## src/rtl/pc_fetch_ctrl_if.sv

```systemverilog
// Fetch-control bus: the redirect/stall inputs coming from the branch
// decision logic and the fetch address/flush outputs going to the pipeline.
interface pc_fetch_ctrl_if #(
  parameter int XLEN = 32
);
  logic            branch;
  logic            is_jalr;
  logic [XLEN-1:0] target;
  logic            stall;
  logic            imem_ready;
  logic [XLEN-1:0] pc;
  logic [XLEN-1:0] pc_plus4;
  logic            imem_req;
  logic            flush;
  logic            misalign_exc;

  // Controller side: consumes redirects, produces the fetch PC and flush.
  modport master (
    input  branch, is_jalr, target, stall, imem_ready,
    output pc, pc_plus4, imem_req, flush, misalign_exc
  );

  // Environment side: branch logic / hazard unit / instruction memory.
  modport slave (
    output branch, is_jalr, target, stall, imem_ready,
    input  pc, pc_plus4, imem_req, flush, misalign_exc
  );
endinterface

```

## src/rtl/pc_fetch_ctrl.sv

```systemverilog
// Program counter and fetch-redirect controller. Takes resolved branches,
// steers the fetch PC, raises a multi-cycle flush after every redirect and
// vectors misaligned control-transfer targets to a trap address.
module pc_fetch_ctrl #(
  parameter int              XLEN         = 32,
  parameter logic [XLEN-1:0] RESET_PC     = '0,
  parameter logic [XLEN-1:0] TRAP_VEC     = XLEN'(32'h0000_0100),
  parameter int              FLUSH_CYCLES = 2
) (
  input  logic          clk,
  input  logic          rst_n,
  pc_fetch_ctrl_if.master bus
);

  typedef enum logic [1:0] {
    BOOT  = 2'd0,
    RUN   = 2'd1,
    FLUSH = 2'd2
  } state_t;

  // Counter is loaded with one less than the pulse length because the
  // redirect edge itself already drives the first flush cycle.
  localparam logic [3:0] FLUSH_INIT = 4'(FLUSH_CYCLES - 1);

  state_t          state_reg, state_next;
  logic [XLEN-1:0] pc_reg, pc_next;
  logic [3:0]      fcnt_reg, fcnt_next;
  logic            flush_reg, flush_next;
  logic            misalign_reg, misalign_next;
  logic [XLEN-1:0] eff;
  logic [XLEN-1:0] pc_inc;
  logic            advance;
  logic            imem_req;

  // jalr targets have bit 0 cleared; only bit 1 can then make them misaligned.
  assign eff     = bus.is_jalr ? {bus.target[XLEN-1:1], 1'b0} : bus.target;
  assign pc_inc  = pc_reg + XLEN'(4);
  assign advance = bus.imem_ready && !bus.stall;

  // State register: FSM state plus all registered outputs, async active-low reset.
  always_ff @(posedge clk or negedge rst_n) begin
    if (!rst_n) begin
      state_reg    <= BOOT;
      pc_reg       <= RESET_PC;
      fcnt_reg     <= 4'd0;
      flush_reg    <= 1'b0;
      misalign_reg <= 1'b0;
    end else begin
      state_reg    <= state_next;
      pc_reg       <= pc_next;
      fcnt_reg     <= fcnt_next;
      flush_reg    <= flush_next;
      misalign_reg <= misalign_next;
    end
  end

  // Next-state logic: redirect beats stall/not-ready; FLUSH ignores branch.
  always_comb begin
    state_next    = state_reg;
    pc_next       = pc_reg;
    fcnt_next     = fcnt_reg;
    flush_next    = flush_reg;
    misalign_next = 1'b0;
    case (state_reg)
      BOOT: begin
        state_next = RUN;
      end
      RUN: begin
        if (bus.branch) begin
          if (eff[1]) begin
            pc_next       = TRAP_VEC;
            misalign_next = 1'b1;
          end else begin
            pc_next = eff;
          end
          flush_next = 1'b1;
          fcnt_next  = FLUSH_INIT;
          state_next = FLUSH;
        end else if (advance) begin
          pc_next = pc_inc;
        end
      end
      FLUSH: begin
        if (advance) begin
          pc_next = pc_inc;
        end
        if (fcnt_reg != 4'd0) begin
          fcnt_next = fcnt_reg - 4'd1;
        end else begin
          flush_next = 1'b0;
          state_next = RUN;
        end
      end
      default: begin
        state_next = BOOT;
        flush_next = 1'b0;
        fcnt_next  = 4'd0;
      end
    endcase
  end

  // Output decode: fetch is requested in every state except the boot cycle.
  always_comb begin
    imem_req = (state_reg != BOOT);
  end

  assign bus.imem_req     = imem_req;
  assign bus.pc           = pc_reg;
  assign bus.pc_plus4     = pc_inc;
  assign bus.flush        = flush_reg;
  assign bus.misalign_exc = misalign_reg;

endmodule
```

## src/flat_wrapper.sv

```systemverilog
// flat-port wrapper written by rule: the top's interface ports become plain ports
module pc_fetch_ctrl_flat 
#(
  parameter int              XLEN         = 32,
  parameter logic [XLEN-1:0] RESET_PC     = '0,
  parameter logic [XLEN-1:0] TRAP_VEC     = XLEN'(32'h0000_0100),
  parameter int              FLUSH_CYCLES = 2
)
  (clk, rst_n, bus_branch, bus_is_jalr, bus_target, bus_stall, bus_imem_ready, bus_pc, bus_pc_plus4, bus_imem_req, bus_flush, bus_misalign_exc);
  pc_fetch_ctrl_if #(.XLEN(XLEN)) bus_i ();
  input  logic clk;
  input  logic rst_n;
  input wire logic [$bits(bus_i.branch)-1:0] bus_branch;
  input wire logic [$bits(bus_i.is_jalr)-1:0] bus_is_jalr;
  input wire logic [$bits(bus_i.target)-1:0] bus_target;
  input wire logic [$bits(bus_i.stall)-1:0] bus_stall;
  input wire logic [$bits(bus_i.imem_ready)-1:0] bus_imem_ready;
  output wire logic [$bits(bus_i.pc)-1:0] bus_pc;
  output wire logic [$bits(bus_i.pc_plus4)-1:0] bus_pc_plus4;
  output wire logic [$bits(bus_i.imem_req)-1:0] bus_imem_req;
  output wire logic [$bits(bus_i.flush)-1:0] bus_flush;
  output wire logic [$bits(bus_i.misalign_exc)-1:0] bus_misalign_exc;
  assign bus_i.branch = bus_branch;
  assign bus_i.is_jalr = bus_is_jalr;
  assign bus_i.target = bus_target;
  assign bus_i.stall = bus_stall;
  assign bus_i.imem_ready = bus_imem_ready;
  assign bus_pc = bus_i.pc;
  assign bus_pc_plus4 = bus_i.pc_plus4;
  assign bus_imem_req = bus_i.imem_req;
  assign bus_flush = bus_i.flush;
  assign bus_misalign_exc = bus_i.misalign_exc;
  pc_fetch_ctrl #(.XLEN(XLEN), .RESET_PC(RESET_PC), .TRAP_VEC(TRAP_VEC), .FLUSH_CYCLES(FLUSH_CYCLES)) u_core (.clk(clk), .rst_n(rst_n), .bus(bus_i));
endmodule
```

## config.mk

```make
export PLATFORM = ihp-sg13g2
export DESIGN_NAME = pc_fetch_ctrl_flat
export DESIGN_NICKNAME = d
export VERILOG_FILES = /design/src/rtl/pc_fetch_ctrl_if.sv /design/src/rtl/pc_fetch_ctrl.sv /design/src/flat_wrapper.sv
export SDC_FILE = /design/constraint.sdc
export NUM_CORES = 1
export LEC_CHECK = 0
export BUFFER_PORTS_ARGS = -buffer_cell sg13g2_buf_4
export CAP_MARGIN = 40
export CORE_AREA = 20 20 153 156
export CTS_BUF_LIST = sg13g2_buf_8
export CTS_CLUSTER_DIAMETER = 120
export CTS_CLUSTER_SIZE = 4
export DETAILED_ROUTE_END_ITERATION = 10
export DIE_AREA = 0 0 173 176
export GPL_ROUTABILITY_DRIVEN = 0
export HOLD_SLACK_MARGIN = 0.12
export PLACE_DENSITY_LB_ADDON = 0.25
export SLEW_MARGIN = 40
export SYNTH_ARGS = -nofsm -noshare
export SYNTH_HDL_FRONTEND = slang
export SYNTH_SLANG_ARGS = --single-unit
```

## constraint.sdc

```tcl
create_clock -name clk -period 1.4 [get_ports clk]
set_clock_uncertainty 0.15 [all_clocks]
set_input_delay 0.07 -clock clk [delete_from_list [all_inputs] [get_ports clk]]
set_output_delay 0.07 -clock clk [all_outputs]
set_load 0.005 [all_outputs]
```

== Word level (Yosys, flattened, before mapping) ==
Index checks and enable logic that the tools add are counted.
Widths: inputs -> output; s select.
Storage, ports and cells
  register bits after elaboration: 40
  bits of input ports: 38
  output and inout bits: 67
  word-level logic and storage cells: 39
Cells by class
  $add $sub $neg: 2
  equal/unequal tests: 5
  mux-type cells: 17
  bitwise gates (word level): 1
  reduce and logical (&&, ||, !) cells: 9
Operators by type and width (count)
  $mux 32: 3
  $pmux 32 s2: 1
  $add 32x3->32 const B: 1
  $pmux 4 s3: 1
  $mux 4: 2
  $mux 1: 6
  $pmux 2 s3: 1
  $reduce_and 3->1: 2
  $mux 2: 2
  $ne 2x2->1 const B: 2
  $reduce_bool 2->1: 2
  $reduce_bool 4->1: 1
  $sub 4x1->4 const B: 1
  $pmux 1 s3: 1
  $eq 2x1->1 const B: 1
  $eq 2x2->1 const B: 1
  $logic_not 2->1: 1
  $ne 2x1->1 const B: 1
  $reduce_and 2->1: 1
  $logic_and 1x1->1: 1
  $logic_not 1->1: 1
  $not 1->1: 1

== Depth between registers and ports, before layout ==
Gate-level depths: netlist of run 1.
  depth in word-level cells: 5
  depth in mapped cells: 7
  depth with buffers taken out: 5

== Worst setup path before layout of run 1 ==
No wires, ideal clock.
  kind: register to register
  start point: reg u_core.pc_reg[11], in the netlist u_core.bus.pc[11]
  end point: reg u_core.pc_reg[29], in the netlist u_core.bus.pc[29]
  library setup time: 0.138 ns
  arrival time: 1.156 ns
  required time: 1.112 ns
  path slack: -0.044 ns
  cell stages (with the launch flop): 6
  buffers on the path: 0
  clock period less this slack: 1.444 ns
  cell sequence: dfrbpq_1 -> nand4_1 -> nor4_2 -> and4_2 -> nand3_1 -> a221oi_1
Between the ends
  longest elaborated chain between the ends: 4
RTL lines
  start, declared: line pc_fetch_ctrl.sv:26  | logic [XLEN-1:0] pc_reg, pc_next;
  start signal, assigned: line pc_fetch_ctrl.sv:50  | pc_reg <= pc_next;
  $add 32x3->32 *: line pc_fetch_ctrl.sv:37  | assign pc_inc = pc_reg + XLEN'(4);
  $mux 32 *: line pc_fetch_ctrl.sv:79, pc_fetch_ctrl.sv:84
  $mux 32: line pc_fetch_ctrl.sv:69  | if (bus.branch) begin
  $pmux 32 s2 *: line pc_fetch_ctrl.sv:64  | case (state_reg)
Every way passes the cells marked *; elsewhere a longest branch is shown, timed or not.
A chain may end at the register's enable or synchronous reset.

== Worst setup path in the final report of run 1 ==
  start point: reg u_core.pc_reg[15], in the netlist u_core.bus.pc[15]
  end point: out bus_pc_plus4[22]
Between the ends
  longest elaborated chain between the ends: 1
RTL lines
  $add 32x3->32: line pc_fetch_ctrl.sv:37
  end, declared: line flat_wrapper.sv:19  | output wire logic [$bits(bus_i.pc_plus4)-1:0] bus_pc_plus4;
Every way passes these cells.

==> results.cfg, run 1 <==
[clock_network]
clkTransAtPathRegs_ps = 30
cts.sinks = 39
clock_latency_ps = 170
cts_tree = built
cts_buffers = 9
root_buffer = buf_8
cts_max_path_buffers = 2
htree_levels = 3

[sta]
fin_crit_ps = 1610
clock.fmax_mhz = 621
tightest_slew_ps = 273
timing.slew.headroom_pct = 89.1
setup_violations = 42
fin_ws_ps = -210
hold_violations = 0
drv_fanout = 0
rsz0062_at_grt = true
finalSetupTns_ps = -3910
slew_violations = 0
whs_ps = 153
finalCritPeriodShare_pct = 115

[floorplan]
dieWidth_um = 173
ios = 105
nWellTaps = 0
dieArea_um2 = 30400
row_count = 35
dieHeight_um = 176
coreArea_um2 = 17500
initial_utilization_pct = 28.6

[hold_path]
hold_end = u_core.bus.pc[0]$_DFFE_PN0P_
min-delay-start = u_core.bus.pc[0]$_DFFE_PN0P_
hold_path.class = flop to flop
holdPathStages = 2

[yosys]
synth_area_leader_cell = dfrbpq_1
synth_area_per_cell_um2 = 14.0
synth_top_area_share_pct = 38.1
synth_cells = 357
synth.distinct_cells = 31
syn_area_um2 = 5010
synth.yosys.seq_area_share_pct = 38.1
ys_ff_latch = 39
yosys_warnings = 1
ys_top_cells_by_area = dfrbpq_1, xnor2_1, o21ai_1

[drt]
drt_pass1_iterations = 4
vias = 3632
final_antenna_net_count = 0
drtIter0Drc = 154
wl_per_cell_um = 25.6
vias_per_cell = 5.60
remaining_drc_errors = 0
routed_wl_mm = 16.6

[outcome]
violations = setup timing
status = finished with violations

[layout]
drive_above_1_share_pct = 30.5
fin_nets = 682
fin_area_um2 = 8780
largest_reg_flops = 31
diodes = 0
syn2layout_area_growth_pct = 75.2
layout_common_cells = buf_4, buf_1, dlygate4sd3_1
instances_no_fill = 649

[critical_path]
path_cells = nand4_1 > nor4_2 > buf_8 > and3_2 > and2_1 > xor2_1 > buf_4
crit_type = flop to output pin
worstPathArrival_ps = 1390
reg2reg_depth = 8
ff2ff_setup_slack_ps = -150
path_max_fanout = 8
critical_path.startpoint_type = flop
critical-path-max-stage-delay_ps = 230
r2r-start = u_core.bus.pc[15]$_DFFE_PN0P_
worstReg2RegEnd = u_core.bus.pc[23]$_DFFE_PN0P_
required_ps = 1180
critPathSlowestCell = nor4_2
crit_path_end_kind = output pin

[power_and_ir_drop]
p_leak_nw = 615
cellPowerDensity_nw_per_um2 = 757
peakVddDrop_mv = 16.3
finalPower_mw = 6.64

[run]
maxCapViolations = 0

[grt]
grt_overflow = 0
grt_pass1_vias = 3814
grt_max_degree = 9
antenna_found_initial = 0
grt_util_all_layers_pct = 7.21
grt_pass1_wl_mm = 25.1

[placed_design]
numPortBuffers = 102
place_inst = 540
dpl_cell_area_um2 = 7160
dpl.hpwl_mm = 12.8
metal layers:
metal	vias to the layer above	routed length [um]	track usage, %
Metal5	-	62	0
Metal4	4	678	0
Metal2	1656	8370	17.6
Metal1	1875	-	-
Metal3	97	7490	11.9
cell type report:
cell class / instances / area (um2)
fillers: 1058 / 8750
clock inverters: 7 / 38.1
tie cells: 2 / 14.5
multi-input cells: 271 / 2910
repair buffers: 296 / 3540
inverters: 25 / 138
flip-flops and latches: 39 / 1920
clock buffers: 9 / 212
metrics by stage:
step / util, % / setup slack (ps)
6_report: 50.1 / -210
4_1_cts: 47.8 / -189
3_3_place_gp: 40.8 / -73.4
3_5_place_dp: 40.8 / -93.8
2_1_floorplan: - / -19.2
5_1_grt: 50.1 / -299
Yosys cell counts (all sizes together):
library cell,instances
dfrbpq,39
o21ai,34
nand2,32
nor2,27
inv,25
xnor2,24
a21oi,21
buf,21
nand3,18
a22oi,16
nor3,15
a21o,13
a221oi,11
and4,10
and2,8
nor4,7
nand4,6
xor2,6
nand2b,5
nor2b,5
and3,4
nand3b,4
or2,4
or4,1
tielo,1
logic make-up after synthesis:
logic type | after synthesis | share of synthesized area [%]
simple gates | 146 | 27.1
compound gates | 95 | 19.9
buf+inv | 46 | 6.01
flops | 39 | 38.1
xor+xnor | 30 | 8.69
other cells | 1 | 0.145
repair_timing:
action | CTS | global route
hold buffers | 35 | 0
gates resized for setup | 31 | 51
endpoints found under the setup margin | 37 | 48
hold endpoints to repair | 43 | 0
setup buffers | 36 | 33
pin swaps | 27 | 39
where the power goes:
group	switching (mW)	internal, mW
clock	0.320	0.487
sequential	0.231	2.22
combinational	1.60	1.78
worst max-delay path: cells and delay by family, from the launching register on:
family	cells	cell delay (ps)
and+or+nand+nor	4	680
buffers and inverters	2	240
DFF	1	180
xor gates and xnor gates	1	120
worst max-delay path by stage:
| stage | from | to | slack, ps | cells after the start |
|---|---|---|---|---|
| after floorplan | u_core.bus.pc[10]$_DFFE_PN0P_ | u_core.bus.pc[29]$_DFFE_PN0P_ | -20 | 5 |
| after global placement | u_core.bus.pc[15]$_DFFE_PN0P_ | u_core.bus.pc[23]$_DFFE_PN0P_ | -70 | 7 |
| after detailed placement | u_core.bus.pc[15]$_DFFE_PN0P_ | u_core.bus.pc[23]$_DFFE_PN0P_ | -90 | 7 |
| after CTS | u_core.bus.pc[11]$_DFFE_PN0P_ | bus_pc_plus4[22] | -190 | 7 |
| after global routing | u_core.bus.pc[15]$_DFFE_PN0P_ | bus_pc_plus4[22] | -300 | 7 |
| final | u_core.bus.pc[15]$_DFFE_PN0P_ | bus_pc_plus4[22] | -210 | 7 |
No activity file was read; power rests on OpenSTA's default activity.
==> inputs of run 2 (changes only) <==
Settings changed: PLACE_DENSITY set to 0.59, PLACE_DENSITY_LB_ADDON 0.25 to unset.
==> run 2 against run 1 <==
Effect of this change: the flow still finishes with violations (setup timing); setup slack improved by 37 ps; first-iteration DRC count rose by 35%; via count fell by 1.9%; clock power rose by 2%; sequential share of layout area rose by 0.45 points; fmax rose by 2.3%; worst hold slack got worse by 25 ps; global-route usage fell by 0.19 points; power fell by 0.79%; critical path type unchanged.
==> results.cfg, run 2 (synthesized netlist as in run 1, its figures left out) <==
[critical_path]
cp_common_cell = buf_2
path_max_fanout = 6
reg2reg_depth = 8
critPathSlowestCell = dfrbpq_2
critical-path-max-stage-delay_ps = 180
crit_type = flop to output pin
path_cells = nand4_1 > buf_2 > nor4_2 > buf_8 > and3_2 > buf_2 > buf_1 > xnor2_1 > buf_4
r2r-start = u_core.bus.pc[11]$_DFFE_PN0P_
worstPathArrival_ps = 1350
worst-path-stages = 9
crit_start = u_core.bus.pc[11]$_DFFE_PN0P_
ff2ff_setup_slack_ps = -110
required_ps = 1180
endpoint = bus_pc_plus4[21]
path_buf_inv = 5
critical_path.startpoint_type = flop
crit_path_end_kind = output pin
worstReg2RegEnd = u_core.bus.pc[29]$_DFFE_PN0P_
crit_family = buffers and inverters

[sta]
slew_violations = 0
finalCritPeriodShare_pct = 112
rsz0062_at_grt = true
drv_fanout = 0
fin_crit_ps = 1570
fin_ws_ps = -173
hold_violations = 0
clock.fmax_mhz = 636
tightest_slew_ps = 231
timing.slew.headroom_pct = 90.8
setup_violations = 42

[floorplan]
nWellTaps = 0
dieArea_um2 = 30400
coreArea_um2 = 17500
initial_utilization_pct = 28.6
ios = 105
dieWidth_um = 173
dieHeight_um = 176
row_count = 35

[clock_network]
clock_latency_ps = 180
htree_levels = 3
root_buffer = buf_8
clkTransAtPathRegs_ps = 30
cts.sinks = 39
cts_max_path_buffers = 2
cts_tree = built
cts_buffers = 9

[drt]
drt_pass1_iterations = 4
remaining_drc_errors = 0
vias_per_cell = 5.68
vias = 3563
final_antenna_net_count = 0
routed_wl_mm = 16.1
wl_per_cell_um = 25.7
drtIter0Drc = 208

[grt]
grt_pass1_wl_mm = 24.4
grt_pass1_vias = 3541
grt_util_all_layers_pct = 7.02
antenna_found_initial = 0
grt_max_degree = 9
grt_overflow = 0

[placed_design]
dpl.hpwl_mm = 12.3
numPortBuffers = 102
dpl_cell_area_um2 = 7160

[power_and_ir_drop]
peakVddDrop_mv = 15.2
finalPower_mw = 6.59
cellPowerDensity_nw_per_um2 = 768
p_leak_nw = 627

[outcome]
violations = setup timing
status = finished with violations

[layout]
fin_area_um2 = 8580
drive_above_1_share_pct = 30.6
largest_reg_flops = 31
final_common_cell = buf_4
layout_common_cells = buf_4, buf_1, dlygate4sd3_1
fin_nets = 660
diodes = 0
syn2layout_area_growth_pct = 71.2

[hold_path]
hold_path.class = primary input to flop
min-delay-start = bus_imem_ready

[run]
maxCapViolations = 0
==> run 2: changes by cell type in the layout (fill, tap and decap cells not counted), moves of 2 or more <==
cell      change
buf_1        -24
buf_2         +4
buf_8         -2
dfrbpq_1      +3
dfrbpq_2      -3
nor3_1        +2
nor3_2        -2
==> run 2: where the power goes <==
part	switching, mW	total [mW]	internal (mW)
combinational	1.59	3.31	1.72
sequential	0.238	2.45	2.22
clock	0.335	0.823	0.487
==> run 2: timing repair <==
item / CTS / global route
setup buffers: 29 / 19
gates resized for setup: 31 / 28
hold buffers: 36 / 1
setup endpoints to repair: 36 / 53
pin swaps: 32 / 21
endpoints found under the hold margin: 42 / 7
==> run 2: worst reg2reg max path: stages, from the launching register on <==
cell	delay, ps
dfrbpq_2	180
nand4_1	120
buf_2	110
nor4_2	140
buf_8	130
and4_2	210
buf_8	100
nand3_1	80
a221oi_1	150
==> run 2: area by class of cell <==
class                   instances  area [um2]
flip-flops and latches         39        1920
clock inverters                 7        38.1
multi-input cells             271        2900
tie cells                       2        14.5
inverters                      25         136
clock buffers                   9         212
fillers                      1053        8950
repair buffers                274        3350
==> run 2: worst min path at each step <==
stage / slack, ps / end / cells after the start
floorplan: 20 / u_core.bus.flush$_DFFE_PN0P_ / 0
global route: 150 / u_core.bus.pc[17]$_DFFE_PN0P_ / 6
global placement: 100 / u_core.bus.pc[0]$_DFFE_PN0P_ / 3
detailed placement: 110 / u_core.bus.pc[0]$_DFFE_PN0P_ / 3
CTS: 120 / u_core.bus.pc[17]$_DFFE_PN0P_ / 6
finish: 130 / u_core.bus.pc[17]$_DFFE_PN0P_ / 6
==> run 2: per-layer routing <==
metal / global-route usage (%) / routed length (um) / vias to the layer above
Metal5: 0 / 0 / -
Metal4: 0 / 535 / 0
Metal3: 10.8 / 6900 / 110
Metal2: 18.2 / 8700 / 1626
Metal1: - / - / 1827
==> run 2: through the flow <==
stage	util [%]	TNS (ps)	setup WS (ps)	hold slack (ps)	std cells
6_report	48.9	-3090	-173	128	627
5_1_grt	48.9	-6910	-250	151	627
4_1_cts	47.7	-2300	-160	123	616
3_5_place_dp	40.8	-612	-73.8	114	536
3_3_place_gp	40.8	-352	-59.5	103	536
2_1_floorplan	-	-34.5	-19.2	17.0	358
==> inputs of run 3 (changes only) <==
Settings changed: CAP_MARGIN 40 to 30, PLACE_DENSITY 0.59 to 0.52, RECOVER_POWER set to 25.
==> run 3 against run 2 <==
Effect of this change: the run still ends with setup timing unresolved; die area unchanged; critical path depth is 1 lower; first-iteration DRC count shrank 19%; register-to-register slack worse by 100 ps; utilization decreased by 0.75 points; sequential power about the same; flip-flop and latch count unchanged; clock-buffer cell count stayed put; cell count fell by 1.4%; fmax fell by 3.6%.
==> results.cfg, run 3 (synthesized netlist as in run 1, its figures left out) <==
[clock_network]
cts_tree = built
cts.sinks = 39
cts_max_path_buffers = 2
clkTransAtPathRegs_ps = 30
cts_buffers = 9
clock_latency_ps = 170
htree_levels = 3
root_buffer = buf_8

[sta]
setup_violations = 41
rsz0062_at_grt = true
finalSetupTns_ps = -4720
drv_fanout = 0
slew_violations = 0
whs_ps = 142
clock.fmax_mhz = 612
timing.slew.headroom_pct = 89.8
fin_crit_ps = 1630
tightest_slew_ps = 257
fin_ws_ps = -233
finalCritPeriodShare_pct = 117
hold_violations = 0

[outcome]
violations = setup timing
status = finished with violations

[power_and_ir_drop]
cellPowerDensity_nw_per_um2 = 773
power_switching_mw = 2.15
peakVddDrop_mv = 10.9
seqPwrFrac_pct = 37.4
p_leak_nw = 630
pwr-share-clk_pct = 12.6
finalPower_mw = 6.53
intPower_mw = 4.39
swShare_pct = 32.8
combPwrFrac_pct = 50.0

[layout]
syn2layout_area_growth_pct = 68.6
fillers = 1069
final_common_cell = buf_4
layout_common_cells = buf_4, buf_1, dlygate4sd3_1
instances_no_fill = 618
largest_reg_flops = 31
drive_above_1_share_pct = 27.5
diodes = 0
fin_nets = 651

[floorplan]
coreArea_um2 = 17500
ios = 105
row_count = 35
initial_utilization_pct = 28.6
dieArea_um2 = 30400
nWellTaps = 0
dieWidth_um = 173
dieHeight_um = 176

[critical_path]
path_max_fanout = 5
crit_type = flop to output pin
critical_path.startpoint_type = flop
crit_path_end_kind = output pin
worstPathArrival_ps = 1410
required_ps = 1180

[drt]
wl_per_cell_um = 26.8
final_antenna_net_count = 0
routed_wl_mm = 16.5
drtIter0Drc = 169
remaining_drc_errors = 0
vias = 3529
drt_pass1_iterations = 4
vias_per_cell = 5.71

[grt]
grt_pass1_wl_mm = 25.3
grt_util_all_layers_pct = 7.33
grt_overflow = 0
grt_pass1_vias = 3721
antenna_found_initial = 0
grt_max_degree = 9

[placed_design]
numPortBuffers = 102
place_inst = 530
dpl.hpwl_mm = 12.9

[hold_path]
hold_path.class = primary input to flop

[run]
maxCapViolations = 0
==> run 3: cell count changes in the layout (fill, tap and decap cells not counted), sizes merged <==
cell,change
buf,-18
dlygate4sd2,+9
==> run 3: critical path, stage by stage (launching register included) <==
cell      delay [ps]
dfrbpq_1         190
nand4_1          170
buf_2            140
nor2_2           140
buf_2            140
and4_2           210
nand2_2           70
xnor2_1           80
buf_4            110
==> run 3: stage by stage <==
step	instance area (um2)	setup WS [ps]	utilization (%)
4_1_cts	8300	-189	47.3
5_1_grt	8450	-310	48.2
2_1_floorplan	5040	-19.2	-
3_5_place_dp	7090	-98.5	40.4
6_report	8450	-233	48.2
3_3_place_gp	7090	-27.8	40.4
==> run 3: what timing repair did <==
action / CTS / global route
setup buffers: 30 / 14
setup endpoints to repair: 38 / 51
hold buffers: 36 / 0
pin swaps: 34 / 23
resized for setup: 31 / 26
hold endpoints to repair: 37 / 0
==> run 3: power groups by stage <==
stage	combinational (mW)	clock, mW	sequential [mW]
floorplan	1.18	0	2.56
global placement	3.17	0	2.45
detailed placement	3.19	0	2.46
CTS	3.29	0.834	2.45
global route	3.60	0.884	2.48
finish	3.27	0.825	2.44
==> run 3: area by class of cell <==
class                      instances  area [um2]  area share (%)
inverter                          25         136            1.61
sequential                        39        1920            22.7
multi-input combinational        271        2900            34.3
clock inverter                     7        38.1           0.451
timing repair buffer             265        3230            38.3
tie                                2        14.5           0.172
clock buffer                       9         212            2.51
==> run 3: routing by layer <==
metal   vias to the layer above  global-route usage, %  routed length, um
Metal1                     1815                      -                  -
Metal3                       79                   11.9               7450
Metal2                     1635                   18.2               8640
Metal4                        0                      0                449
Metal5                        -                      0                  0
==> run 3: final timing paths <==
| check | from | to | slack (ps) | depth (start not counted) |
|---|---|---|---|---|
| max | u_core.bus.pc[9]$_DFFE_PN0P_ | bus_pc_plus4[29] | -230 | 8 |
| min | bus_branch | u_core.bus.pc[17]$_DFFE_PN0P_ | 140 | 5 |
| max reg2reg | u_core.bus.pc[9]$_DFFE_PN0P_ | u_core.bus.pc[28]$_DFFE_PN0P_ | -210 | 8 |
| min reg2reg | u_core.bus.pc[0]$_DFFE_PN0P_ | u_core.bus.pc[0]$_DFFE_PN0P_ | 150 | 2 |
| max in group asynchronous | rst_n | u_core.bus.pc[31]$_DFFE_PN0P_ | 210 | 4 |
| min in group asynchronous | rst_n | u_core.bus.pc[21]$_DFFE_PN0P_ | 470 | 2 |
